**src/rtl/stream_rr_arbiter.sv**
```systemverilog
// Round-robin arbiter sharing one valid/ready stream between NumIn requesters.
// The output side is a two-slot spill buffer: slot A drives the outputs and
// slot B only catches a beat when A is full and stalled, so the output is
// registered and inp_ready_o never depends on oup_ready_i.
module stream_rr_arbiter #(
    parameter int unsigned NumIn     = 4,
    parameter int unsigned DataWidth = 32,
    localparam int unsigned IdxWidth = $clog2(NumIn)
) (
    input  logic                       clk_i,
    input  logic                       rst_i,
    input  logic [NumIn-1:0]           inp_valid_i,
    output logic [NumIn-1:0]           inp_ready_o,
    input  logic [NumIn*DataWidth-1:0] inp_data_i,
    output logic                       oup_valid_o,
    input  logic                       oup_ready_i,
    output logic [DataWidth-1:0]       oup_data_o,
    output logic [IdxWidth-1:0]        oup_idx_o
);

    logic [IdxWidth-1:0]  ptr;
    logic [IdxWidth-1:0]  ptr_next;

    logic                 a_full;
    logic [DataWidth-1:0] a_data;
    logic [IdxWidth-1:0]  a_idx;
    logic                 b_full;
    logic [DataWidth-1:0] b_data;
    logic [IdxWidth-1:0]  b_idx;

    logic                 can_accept;
    logic                 grant_found;
    logic [IdxWidth-1:0]  grant_idx;
    logic [IdxWidth-1:0]  cand_idx;
    logic [DataWidth-1:0] sel_data;
    logic                 hs_in;
    logic                 hs_out;
    logic                 to_a;

    // Only register state decides acceptance, cutting the ready path.
    assign can_accept = !(a_full && b_full);

    // Rotating priority search starting at ptr.
    always_comb begin
        grant_found = 1'b0;
        grant_idx   = '0;
        cand_idx    = '0;
        for (int unsigned k = 0; k < NumIn; k++) begin
            cand_idx = IdxWidth'((32'(ptr) + k) % NumIn);
            if (!grant_found && inp_valid_i[cand_idx]) begin
                grant_found = 1'b1;
                grant_idx   = cand_idx;
            end
        end
    end

    // Payload mux for the granted requester.
    always_comb begin
        sel_data = '0;
        for (int unsigned i = 0; i < NumIn; i++) begin
            if (grant_idx == IdxWidth'(i)) begin
                sel_data = inp_data_i[i*DataWidth +: DataWidth];
            end
        end
    end

    // Ready decode and handshake qualifiers; ready is held low during reset.
    always_comb begin
        inp_ready_o = '0;
        hs_in       = grant_found && can_accept && !rst_i;
        if (hs_in) begin
            inp_ready_o[grant_idx] = 1'b1;
        end
        hs_out   = a_full && oup_ready_i;
        to_a     = !a_full || (oup_ready_i && !b_full);
        ptr_next = (grant_idx == IdxWidth'(NumIn - 1)) ? '0 : grant_idx + 1'b1;
    end

    // Pointer and two-slot buffer state.
    always_ff @(posedge clk_i or posedge rst_i) begin
        if (rst_i) begin
            ptr    <= '0;
            a_full <= 1'b0;
            a_data <= '0;
            a_idx  <= '0;
            b_full <= 1'b0;
            b_data <= '0;
            b_idx  <= '0;
        end else begin
            if (hs_in) begin
                ptr <= ptr_next;
            end
            // B full implies A full, so no input can coincide with a B->A move.
            if (hs_out && b_full) begin
                a_data <= b_data;
                a_idx  <= b_idx;
                b_full <= 1'b0;
            end else if (hs_in && to_a) begin
                a_data <= sel_data;
                a_idx  <= grant_idx;
                a_full <= 1'b1;
            end else if (hs_in) begin
                b_data <= sel_data;
                b_idx  <= grant_idx;
                b_full <= 1'b1;
            end else if (hs_out) begin
                a_full <= 1'b0;
            end
        end
    end

    assign oup_valid_o = a_full;
    assign oup_data_o  = a_data;
    assign oup_idx_o   = a_idx;

endmodule

```
**config.mk**
```make
export PLATFORM = asap7
export DESIGN_NAME = stream_rr_arbiter
export DESIGN_NICKNAME = d
export VERILOG_FILES = /design/src/rtl/stream_rr_arbiter.sv
export SDC_FILE = /design/constraint.sdc
export NUM_CORES = 1
export LEC_CHECK = 0
export ABC_AREA = 1
export BUFFER_PORTS_ARGS = -buffer_cell BUFx4_ASAP7_75t_R
export CAP_MARGIN = 20
export CORE_ASPECT_RATIO = 0.8
export CORE_MARGIN = 1
export CORE_UTILIZATION = 35
export CORNER = WC
export CTS_CLUSTER_DIAMETER = 8
export DETAILED_ROUTE_END_ITERATION = 10
export PLACE_DENSITY = 0.56
export SYNTH_ARGS = -nofsm -noshare
export SYNTH_HDL_FRONTEND = slang
export SYNTH_SLANG_ARGS = --single-unit
export TNS_END_PERCENT = 10
```
**constraint.sdc**
```tcl
# times in ps, capacitances in fF
create_clock -name clk_i -period 940 [get_ports clk_i]
set_clock_uncertainty 15 [all_clocks]
set_input_delay 94 -clock clk_i [delete_from_list [all_inputs] [get_ports clk_i]]
set_output_delay 94 -clock clk_i [all_outputs]
set_load 1 [all_outputs]
```
==> Yosys cells after proc, flatten, opt, wreduce, memory -nomap -nowiden <==
Index checks and enable logic that the tools add are counted.
{ "word_totals": {"reg_bits": 72, "inputBits": 135, "out_inout_bits": 39, "word_cells": 84} }
{ "op_classes": {"addsub": 4, "order_cmp": 6, "eq_ne": 5, "mux": 34, "n_bitwise": 2, "reduce_logical": 26} }
{ "ops": {"columns": ["operator", "count"], "rows": [
  ["32-bit two-way mux", 6],
  ["2-bit by 3-bit < comparator with 1-bit output, second input constant", 5],
  ["1-bit two-way mux", 15],
  ["2-bit two-way mux", 7],
  ["1-bit logical AND", 11],
  ["1-bit binary-select mux with 2-bit select", 4],
  ["1-bit zero test", 7],
  ["3-bit AND reduction", 2],
  ["2-bit nonzero test", 3],
  ["2-bit by 1-bit adder with 2-bit output, second input constant", 2],
  ["2-bit adder, second input constant", 2],
  ["2-bit == test, second input constant", 2],
  ["4-bit two-way mux", 1],
  ["1-bit demux with 2-bit select", 1],
  ["2-bit by 1-bit == test with 1-bit output, second input constant", 1],
  ["2-bit by 1-bit greater-or-equal comparator with 1-bit output, second input constant", 1],
  ["2-bit zero test", 1],
  ["2-bit by 1-bit != test with 1-bit output, second input constant", 1],
  ["2-bit != test, second input constant", 1],
  ["1-bit NOT", 2],
  ["2-bit AND reduction", 1],
  ["1-bit logical OR", 1]
]} }

==> Depth between registers and ports, before layout <==
Gate-level depths: netlist of the first run.
{ "logic_depth": {"ltp_word": 19, "mapped_depth": 15, "mapped_depth_nobuf": 11} }

==> Worst setup path after synthesis of the first run <==
Ideal clock, no wire load.
{ "synth_path": {"path_type": "reg2reg", "from": "register ptr[0]", "to": "register a_data[11], in the netlist oup_data_o[11]", "setup_time_ps": 36.8, "arrival_time_ps": 523.0, "required_ps": 888.2, "setup_slack_ps": 365.1, "stages_incl_launch_ff": 15, "path_buffers": 3, "synth_period_minus_slack_ps": 574.9, "cell_sequence": "DFFASRHQNx1 -> BUFx6f -> INVx5 -> NAND2x2 -> AOI21x1 -> NOR2x1 -> NAND2x1 -> NOR2x1 -> AOI21x1 -> BUFx6f -> BUFx4f -> NAND3x1 -> NAND2x1 -> NOR3x1 -> OAI21x1"} }
{ "synth_via": {"elab_chain_cells": 19, "word_cells_on_any_way": 39, "classes_between": "3 x add/sub; 3 x eq/ne; 22 x mux; 11 x reduce/logical"} }
{ "synth_lines": {"columns": ["item", "line", "rtl"], "rows": [
  ["start: declaration", "21", "logic [IdxWidth-1:0] ptr;"],
  ["start signal: assignment", "91", "ptr <= ptr_next;"],
  ["parallel branches: the longest is 19 deep, another holds 2-bit by 1-bit adder with 2-bit output", null, null],
  ["end signal: assignment", "95", "a_data <= b_data;"],
  ["end signal: assignment", "99", "a_data <= sel_data;"],
  ["end: declaration", "25", "logic [DataWidth-1:0] a_data;"]
]} }
Parallel ways; which one is timed is not known. The select of a mux whose other input is x is not followed.
A chain may end at the register's enable or synchronous reset.

==> Worst setup path in the final report of the first run <==
{ "layout_path": {"from": "register ptr[0]", "to": "output port inp_ready_o[3]"} }
{ "layout_via": {"elab_chain_cells": 17, "word_cells_on_any_way": 33, "classes_between": "3 x add/sub; 2 x order compare; 19 x mux; 9 x reduce/logical"} }
{ "layout_lines": {"columns": ["item", "line", "rtl"], "rows": [
  ["parallel branches: the longest is 16 deep, another holds 2-bit by 3-bit < comparator with 1-bit output", null, null],
  ["4-bit two-way mux *", "71", "if (hs_in) begin"],
  ["end: declaration", "13", "output logic [NumIn-1:0] inp_ready_o,"]
]} }
Every way passes the cells marked *. The select of a mux whose other input is x is not followed.

==> metrics.txt, run 1 <==
Final ANT Viol Nets=0; Max-Cap Viols=0; IO Pins=174; Total GRT Usage=7.82%; CTS tree=done; Core Area=259 um2; CP Max Fanout=31; Die X-Extent=20.1 um; final setup TNS=0 ps; post-CTS sizing=0; unrepaired setup endpoints after global routing=false; Crit. Startpoint=ptr[0]; post-route cell area=114 um2; Avg Cell Area, Syn=0.143 um2; Synth warnings=1; antenna cell count=0; DP HPWL=1590 um; crit start category=flip-flop; Reg-to-Reg Start=ptr[0]; FP Rows=53; CP endpoint kind=primary output; #FFs+latches synth=72; M4 WL=143 um; Hold Startpoint=oup_ready_i; Wirelength per Cell=2.15 um; DRC=0; prevailing post-synth register cell=DFFASRHQNx1; FMAX=1170 MHz; Worst path max stage delay=205 ps; CTS Buffer Depth=2; min Tclk post-route=853 ps; Post-DP Area=112 um2; Post-Place Worst Slack=147 ps; Placer Congestion=0.542; die area=332 um2; wirelength, routed=2100 um; TritonCTS Sinks=72; clk slew on worst S/H paths=38 ps; count of pins over their slew limit=0; DRT M2 WL=919 um; H-tree depth=3; vias per inst=6.70; Vias=6,542; largest net degree at the start of global routing=51; synth-to-layout area growth=23.9%; post-synth top area share=29.7%; Worst Tran Pin Value=271 ps; sequential area share after synthesis=29.7%; worst setup path class=flip-flop to primary output; DR pass1 iterations=4; Critical Path RT=831 ps; Hold Crit Class=primary input to flip-flop; Hold Violations, Final=0; FFs w/ async S/R, synth=100%; Post-layout nets=1,002; final setup violation count=0; slowest cell on the critical path=DFFASRHQNx1; share of layout cells above drive strength 1=25.1%; cell taking the most area after synthesis=DFFASRHQNx1; worst skew pair latency=94 ps; cell family with most CP delay=flip-flops; Slew headroom=15.2%; Worst Setup Slack, final=87.5 ps; Buf/Inv on CP=3; WP data arrival=744 ps; cell repeated most along the worst path=NOR2x1; clock root buffer=BUFx4; Die Span Y=16.5 um; vias in the first global route=6,289; Syn Std Cell Area=92.0 um2; CP Cell Sequence=INVx5 > NOR2x1 > NOR2x1 > NOR2x1 > NOR2x1 > AO21x1 > NOR2x1 > BUFx5 > NOR2x1 > BUFx4; Final Util=44.0%; Remaining Overflow, GRT=0; initial core utilization=35.5%; Tcrit/Tclk final=90.7%; initial DRC count=137; global-route wire length before repair=3260 um; ranking of synthesized cells by area=DFFASRHQNx1, NAND3x1, OAI21x1, NAND2x1, NOR3x1; Cell variety after synth=27; status=complete, no violations; M3 WL post-DR=919 um; Synth Instances=645; Fillers=1,405; top-count cell post-synth=NAND3x1; CTS Buf Count=9; top post-synthesis cells by count=NAND3x1, NAND2x1, OAI21x1; # port buffers=173
## tightest hold or removal path, delay by kind of cell
family | cells | cell delay (ps)
AOI/OAI and AO/OA | 1 | 13
buffers and inverters | 2 | 53
## cells in the final DEF (no fill, tap or decap)
cell	n
INVx5	2
DFFASRHQNx1	72
NAND3x2	1
INVx3	6
NOR3x1	34
NAND3x1	129
BUFx3	4
NAND2x1	113
AND2x2	3
BUFx2	6
AOI21x1	6
BUFx5	6
BUFx6f	3
NAND2x2	1
OA21x2	2
NOR2x1	31
AND3x1	2
OAI22x1	3
BUFx4	182
OAI21x1	107
BUFx8	1
OR3x1	1
XNOR2x2	1
INVx1	44
AO21x1	38
TIEHIx1	72
XOR2x2	1
## state kept, by name (all words and copies together), names as in the netlist
name	flops
oup_idx_o	2
oup_data_o	32
b_full	1
oup_valid_o	1
b_idx	2
ptr	2
b_data	32
## routing by layer
| metal | track usage (%) | part of all wire (%) |
|---|---|---|
| M6 | 0 | 0 |
| M5 | 2.86 | 5.6 |
| M4 | 2.17 | 6.8 |
| M2 | 19.2 | 44 |
| M3 | 14.2 | 44 |
| M7 | 0 | 0 |
## logic make-up after synthesis
| kind of cell | share of synthesized area [%] |
|---|---|
| simple gates | 43.2 |
| compound gates | 18.6 |
| buf+inv | 8.15 |
| flops | 29.7 |
| xor+xnor | 0.349 |
| other cells | 0.0475 |
## worst paths after layout
path / depth (start not counted) / slack (ps) / endpoint
max in group asynchronous: 3 / 662 / oup_data_o[24]
min: 3 / 25 / oup_valid_o
max reg2reg: 10 / 128 / b_data[27]
min reg2reg: 1 / 65 / b_data[14]
min in group asynchronous: 2 / 48 / ptr[1]
max: 10 / 87 / inp_ready_o[3]
## metrics by stage
stage                     instances  hold slack (ps)
after floorplan                 716             63.8
after global placement          961             65.9
after detailed placement        961             67.0
after CTS                       977             23.4
after global routing            977             20.3
final                           977             25.1
## layout make-up
cell class	instances	area, um2	share of cell area, %
multi-input combinational	473	57.2	50.2
tie	72	3.15	2.76
inverter	47	2.17	1.91
clock inverter	5	0.394	0.345
timing repair buffer	192	19.6	17.2
sequential	72	27.3	24.0
tap	106	3.09	2.71
clock buffer	10	1.09	0.960
## timing repair
| action | 4_1_cts | 5_1_grt |
|---|---|---|
| hold buffers | 1 | 0 |
| setup buffers | 0 | 0 |
| endpoints found under the hold margin | 1 | 0 |
Power of run 1 is not shown: default switching activity piles up to over one toggle a cycle in this logic, so the estimate is an artifact.
==> run 2, diff against run 1 <==
--- a/config.mk
+++ b/config.mk
@@ -15,6 +15,7 @@
 export CTS_CLUSTER_DIAMETER = 8
 export DETAILED_ROUTE_END_ITERATION = 10
 export PLACE_DENSITY = 0.56
+export RECOVER_POWER = 100
 export SYNTH_ARGS = -nofsm -noshare
 export SYNTH_HDL_FRONTEND = slang
 export SYNTH_SLANG_ARGS = --single-unit
==> run 2 against run 1 <==
Net effect:
- setup slack got worse by 6.4 ps
- utilization decreased by 0.062 points
- wire length increased by 0.19%
- via count about the same
- the run now ends with max-capacitance violations, max-slew violations unresolved
==> metrics.txt, run 2 (synthesis gave the netlist of run 1 again) <==
status=complete, but fails checks (was complete, no violations); failing checks=max-capacitance violations, max-slew violations; H-tree depth=3 (unchanged); initial core utilization=35.5% (unchanged); CTS Buffer Depth=2 (unchanged); Worst Tran Pin Value=709 ps (was 271 ps); post-CTS sizing=0 (unchanged); global-route wire length before repair=3260 um (unchanged); Wirelength per Cell=2.15 um (about the same); vias in the first global route=6,289 (unchanged); crit start category=flip-flop (unchanged); Vias=6,541 (was 6,542); synth-to-layout area growth=23.7% (was 23.9%); TritonCTS Sinks=72 (unchanged); initial DRC count=132 (was 137); Tcrit/Tclk final=91.4% (was 90.7%); hold path cells=3 (unchanged); DR pass1 iterations=4 (unchanged); DRC=0 (unchanged); Max-Cap Viols=1 (was 0); Hold Violations, Final=0 (unchanged); commonest non-fill, non-tap cell in the layout=BUFx4 (unchanged); CP endpoint kind=primary output (unchanged); Hold Crit Class=primary input to flip-flop (unchanged); Die X-Extent=20.1 um (unchanged); CTS tree=done (unchanged); min Tclk post-route=859 ps (was 853 ps); final setup TNS=0 ps (unchanged); DP HPWL=1590 um (unchanged); WP data arrival=750 ps (was 744 ps); worst r2r path cells=11 (was 10); clock root buffer=BUFx4 (unchanged); FMAX=1160 MHz (was 1170 MHz); vias per inst=6.69 (was 6.70); Total GRT Usage=7.82% (unchanged); Core Area=259 um2 (unchanged); Die Span Y=16.5 um (unchanged); wirelength, routed=2100 um (about the same); share of layout cells above drive strength 1=24.9% (was 25.1%); worst setup path class=flip-flop to primary output (unchanged); CTS Buf Count=9 (unchanged); commonest cells after routing, fill and taps aside=BUFx4, NAND3x1, NAND2x1 (unchanged); Critical Path RT=831 ps (about the same); Slew headroom=-121% (was 15.2%); # port buffers=173 (unchanged); Remaining Overflow, GRT=0 (unchanged); unrepaired setup endpoints after global routing=false (unchanged); Final ANT Viol Nets=0 (unchanged); largest net degree at the start of global routing=51 (unchanged); CP Max Fanout=31 (unchanged); FP Rows=53 (unchanged); clk slew on worst S/H paths=38 ps (about the same); count of pins over their slew limit=51 (was 0); final setup violation count=0 (unchanged); antenna cell count=0 (unchanged); die area=332 um2 (unchanged); IO Pins=174 (unchanged); Post-layout nets=1,002 (unchanged); Placer Congestion=0.542 (unchanged); worst skew pair latency=94 ps (about the same)
-- run 2: cell count changes in the layout (fill, tap and decap cells not counted) --
cell	delta
INVx3	-1
NAND2x2	-1
BUFx5	-1
BUFx3	-2
INVx1	+1
BUFx2	+3
NAND2x1	+1
-- run 2: final cells by class --
| type | count | area [um2] |
|---|---|---|
| fillers | 1409 | 145 |
| multi-input cells | 473 | 57.1 |
| flip-flops and latches | 72 | 27.3 |
| repair buffers | 192 | 19.5 |
| tie cells | 72 | 3.15 |
| well taps | 106 | 3.09 |
| inverters | 47 | 2.14 |
| clock buffers | 10 | 1.09 |
| clock inverters | 5 | 0.394 |
-- run 2: critical path: stages (launching register included) --
cell and delay (ps):
DFFASRHQNx1 197, INVx5 58, NAND2x1 33, AOI21x1 46, NOR2x1 52, OAI21x1 30, OAI21x1 22, NOR2x1 26
BUFx5 87, NOR2x1 42, BUFx4 50
-- run 2: layer usage --
metal,routed length [um],global-route usage [%],share of wire (%)
M7,0,0,0
M6,0,0,0
M5,118,2.86,5.6
M4,143,2.17,6.8
M3,921,14.2,44
M2,922,19.2,44
-- run 2: final timing paths --
path	startpoint	end	slack, ps
max	ptr[0]	inp_ready_o[3]	81
min	oup_ready_i	oup_valid_o	25
max in group asynchronous	rst_i	oup_data_o[24]	409
max reg2reg	ptr[0]	oup_data_o[15]	108
min in group asynchronous	rst_i	ptr[1]	192
min reg2reg	b_data[14]	b_data[14]	65
-- run 2: through the flow --
stage | hold slack (ps) | worst slack [ps] | std cells | cell area [um2] | utilization (%)
2_1_floorplan | 63.8 | 365 | 716 | 95.1 | -
3_3_place_gp | 65.9 | 149 | 961 | 112 | 43.4
3_5_place_dp | 67.0 | 147 | 961 | 112 | 43.4
4_1_cts | 23.4 | 83.3 | 977 | 114 | 44.0
5_1_grt | 20.3 | 43.9 | 977 | 114 | 44.0
6_report | 24.9 | 81.1 | 977 | 114 | 44.0
-- run 2: timing repair --
| action | 4_1_cts | 5_1_grt |
|---|---|---|
| hold buffers | 1 | 0 |
| endpoints found under the setup margin | 0 | 0 |
| setup buffers | 0 | 0 |
| hold endpoints to repair | 1 | 0 |
Power of run 2 is left out for the same reason.
==> run 3, diff against run 2 <==
--- a/config.mk
+++ b/config.mk
@@ -8,13 +8,13 @@
 export ABC_AREA = 1
 export BUFFER_PORTS_ARGS = -buffer_cell BUFx4_ASAP7_75t_R
 export CAP_MARGIN = 20
-export CORE_ASPECT_RATIO = 0.8
+export CORE_ASPECT_RATIO = 0.5
 export CORE_MARGIN = 1
 export CORE_UTILIZATION = 35
 export CORNER = WC
 export CTS_CLUSTER_DIAMETER = 8
 export DETAILED_ROUTE_END_ITERATION = 10
-export PLACE_DENSITY = 0.56
+export PLACE_DENSITY = 0.64
 export RECOVER_POWER = 100
 export SYNTH_ARGS = -nofsm -noshare
 export SYNTH_HDL_FRONTEND = slang
==> run 3 against run 2 <==
Net effect:
- die area rose by 1.1%
- critical endpoint is now oup_data_o[1]
- critical path type is now flip-flop to flip-flop
- sequential share of layout area fell by 0.17 points
- register-to-register slack got worse by 6 ps
- non-clock buffer count rose by 6
- maximum frequency rose by 2.5%
- the flow finishes with violations (max-slew violations)
- clock-buffer cell count rose by 2
==> metrics.txt, run 3 (synthesis gave the netlist of run 1 again) <==
CTS tree=done (unchanged); clock root buffer=BUFx8 (was BUFx4); wirelength, routed=2070 um (was 2100 um); Final Non-Filler Cells=962 (was 977); antenna cell count=0 (unchanged); Vias=6,667 (was 6,541); DP HPWL=1630 um (was 1590 um); worst skew pair latency=77 ps (was 94 ps); unrepaired setup endpoints after global routing=false (unchanged); global-route wire length before repair=3270 um (was 3260 um); initial DRC count=81 (was 132); Hold Crit Class=primary input to flip-flop (unchanged); post-route cell area=115 um2 (was 114 um2); Worst Hold Slack=23.1 ps (was 24.9 ps); commonest non-fill, non-tap cell in the layout=BUFx4 (unchanged); DP Cell Count=946 (was 961); Slew headroom=-105% (was -121%); Critical Path RT=970 ps (was 831 ps); DR pass1 iterations=5 (was 4); Die Span Y=13.5 um (was 16.5 um); WP data arrival=868 ps (was 750 ps); Tcrit/Tclk final=89.2% (was 91.4%); CP endpoint kind=flip-flop (was primary output); final setup violation count=0 (unchanged); FMAX=1190 MHz (was 1160 MHz); Post-layout nets=1,008 (was 1,002); final setup TNS=0 ps (unchanged); Reg area=27.3 um2 (unchanged); status=complete, but fails checks (unchanged); Final ANT Viol Nets=0 (unchanged); initial core utilization=35.4% (was 35.5%); die area=336 um2 (was 332 um2); worst setup path class=flip-flop to flip-flop (was flip-flop to primary output); Wirelength per Cell=2.15 um (about the same); CP Max Fanout=18 (was 31); DRC=0 (unchanged); Fillers=1,330 (was 1,409); crit start category=flip-flop (unchanged); FP Rows=42 (was 53); commonest cells after routing, fill and taps aside=BUFx4, NAND3x1, NAND2x1 (unchanged); Max-Cap Viols=0 (was 1); IO Pins=174 (unchanged); clk slew on worst S/H paths=23 ps (was 38 ps); TritonCTS Sinks=72 (unchanged); Post-CTS Setup Bufs=0 (unchanged); post-CTS sizing=0 (unchanged); Hold Violations, Final=0 (unchanged); Post-DP Area=112 um2 (about the same); Remaining Overflow, GRT=0 (unchanged); min Tclk post-route=838 ps (was 859 ps); # port buffers=173 (unchanged); Placer Congestion=0.578 (was 0.542); share of layout cells above drive strength 1=25.5% (was 24.9%); CTS Buffer Depth=2 (unchanged); Die X-Extent=24.9 um (was 20.1 um); synth-to-layout area growth=24.5% (was 23.7%); failing checks=max-slew violations (was max-capacitance violations, max-slew violations); CTS Buf Count=9 (unchanged); Core Area=260 um2 (was 259 um2); count of pins over their slew limit=49 (was 51); largest net degree at the start of global routing=59 (was 51); vias in the first global route=6,586 (was 6,289); Post-CTS Hold Buffers=0 (was 1); H-tree depth=3 (unchanged); Total GRT Usage=7.63% (was 7.82%); Worst Tran Pin Value=656 ps (was 709 ps); area of the multi-input gates=57.1 um2 (unchanged); vias per inst=6.93 (was 6.69)
-- run 3: metrics by stage --
stage / setup slack (ps) / util (%)
after floorplan: 365 / -
after global placement: 185 / 43.3
after detailed placement: 171 / 43.3
after CTS: 124 / 44.3
after global routing: 61.4 / 44.1
final: 102 / 44.1
-- run 3: final cells by class --
class	instances	area share (%)
Sequential cell	72	23.8
Multi-Input combinational cell	473	49.8
Inverter	47	1.87
Clock inverter	4	0.254
Tap cell	84	2.14
Clock buffer	12	1.88
Timing Repair Buffer	198	17.4
Tie cell	72	2.75
-- run 3: final timing paths --
kind,endpoint,start,slack (ps),cells past startpoint
min,oup_valid_o,oup_ready_i,23,2
min in group asynchronous,ptr[0],rst_i,199,2
max,oup_data_o[1],ptr[0],102,12
min reg2reg,b_data[29],b_data[29],66,1
max in group asynchronous,oup_data_o[17],rst_i,404,3
max reg2reg,oup_data_o[1],ptr[0],102,12
-- run 3: per-layer routing --
metal / vias to the layer above / wire length, um / share of wire [%] / track usage (%)
M1: 2547 / - / - / -
M2: 3631 / 737 / 36 / 15.8
M3: 326 / 1040 / 50 / 15.7
M4: 163 / 133 / 6.4 / 2.36
M5: 0 / 160 / 7.7 / 3.48
M6: 0 / 0 / 0 / 0
M7: - / 0 / 0 / 0
-- run 3: worst max-delay path, cell delays in order (launching register included) --
cell and delay [ps]:
DFFASRHQNx1 167, INVx5 51, NAND2x1 31, AOI21x1 44, NOR2x1 53, OAI21x1 31
OAI21x1 23, NOR2x1 104, BUFx2 140, NAND3x1 33, NAND2x1 44, NOR3x1 33
OAI21x1 25
Power of run 3 is left out for the same reason.
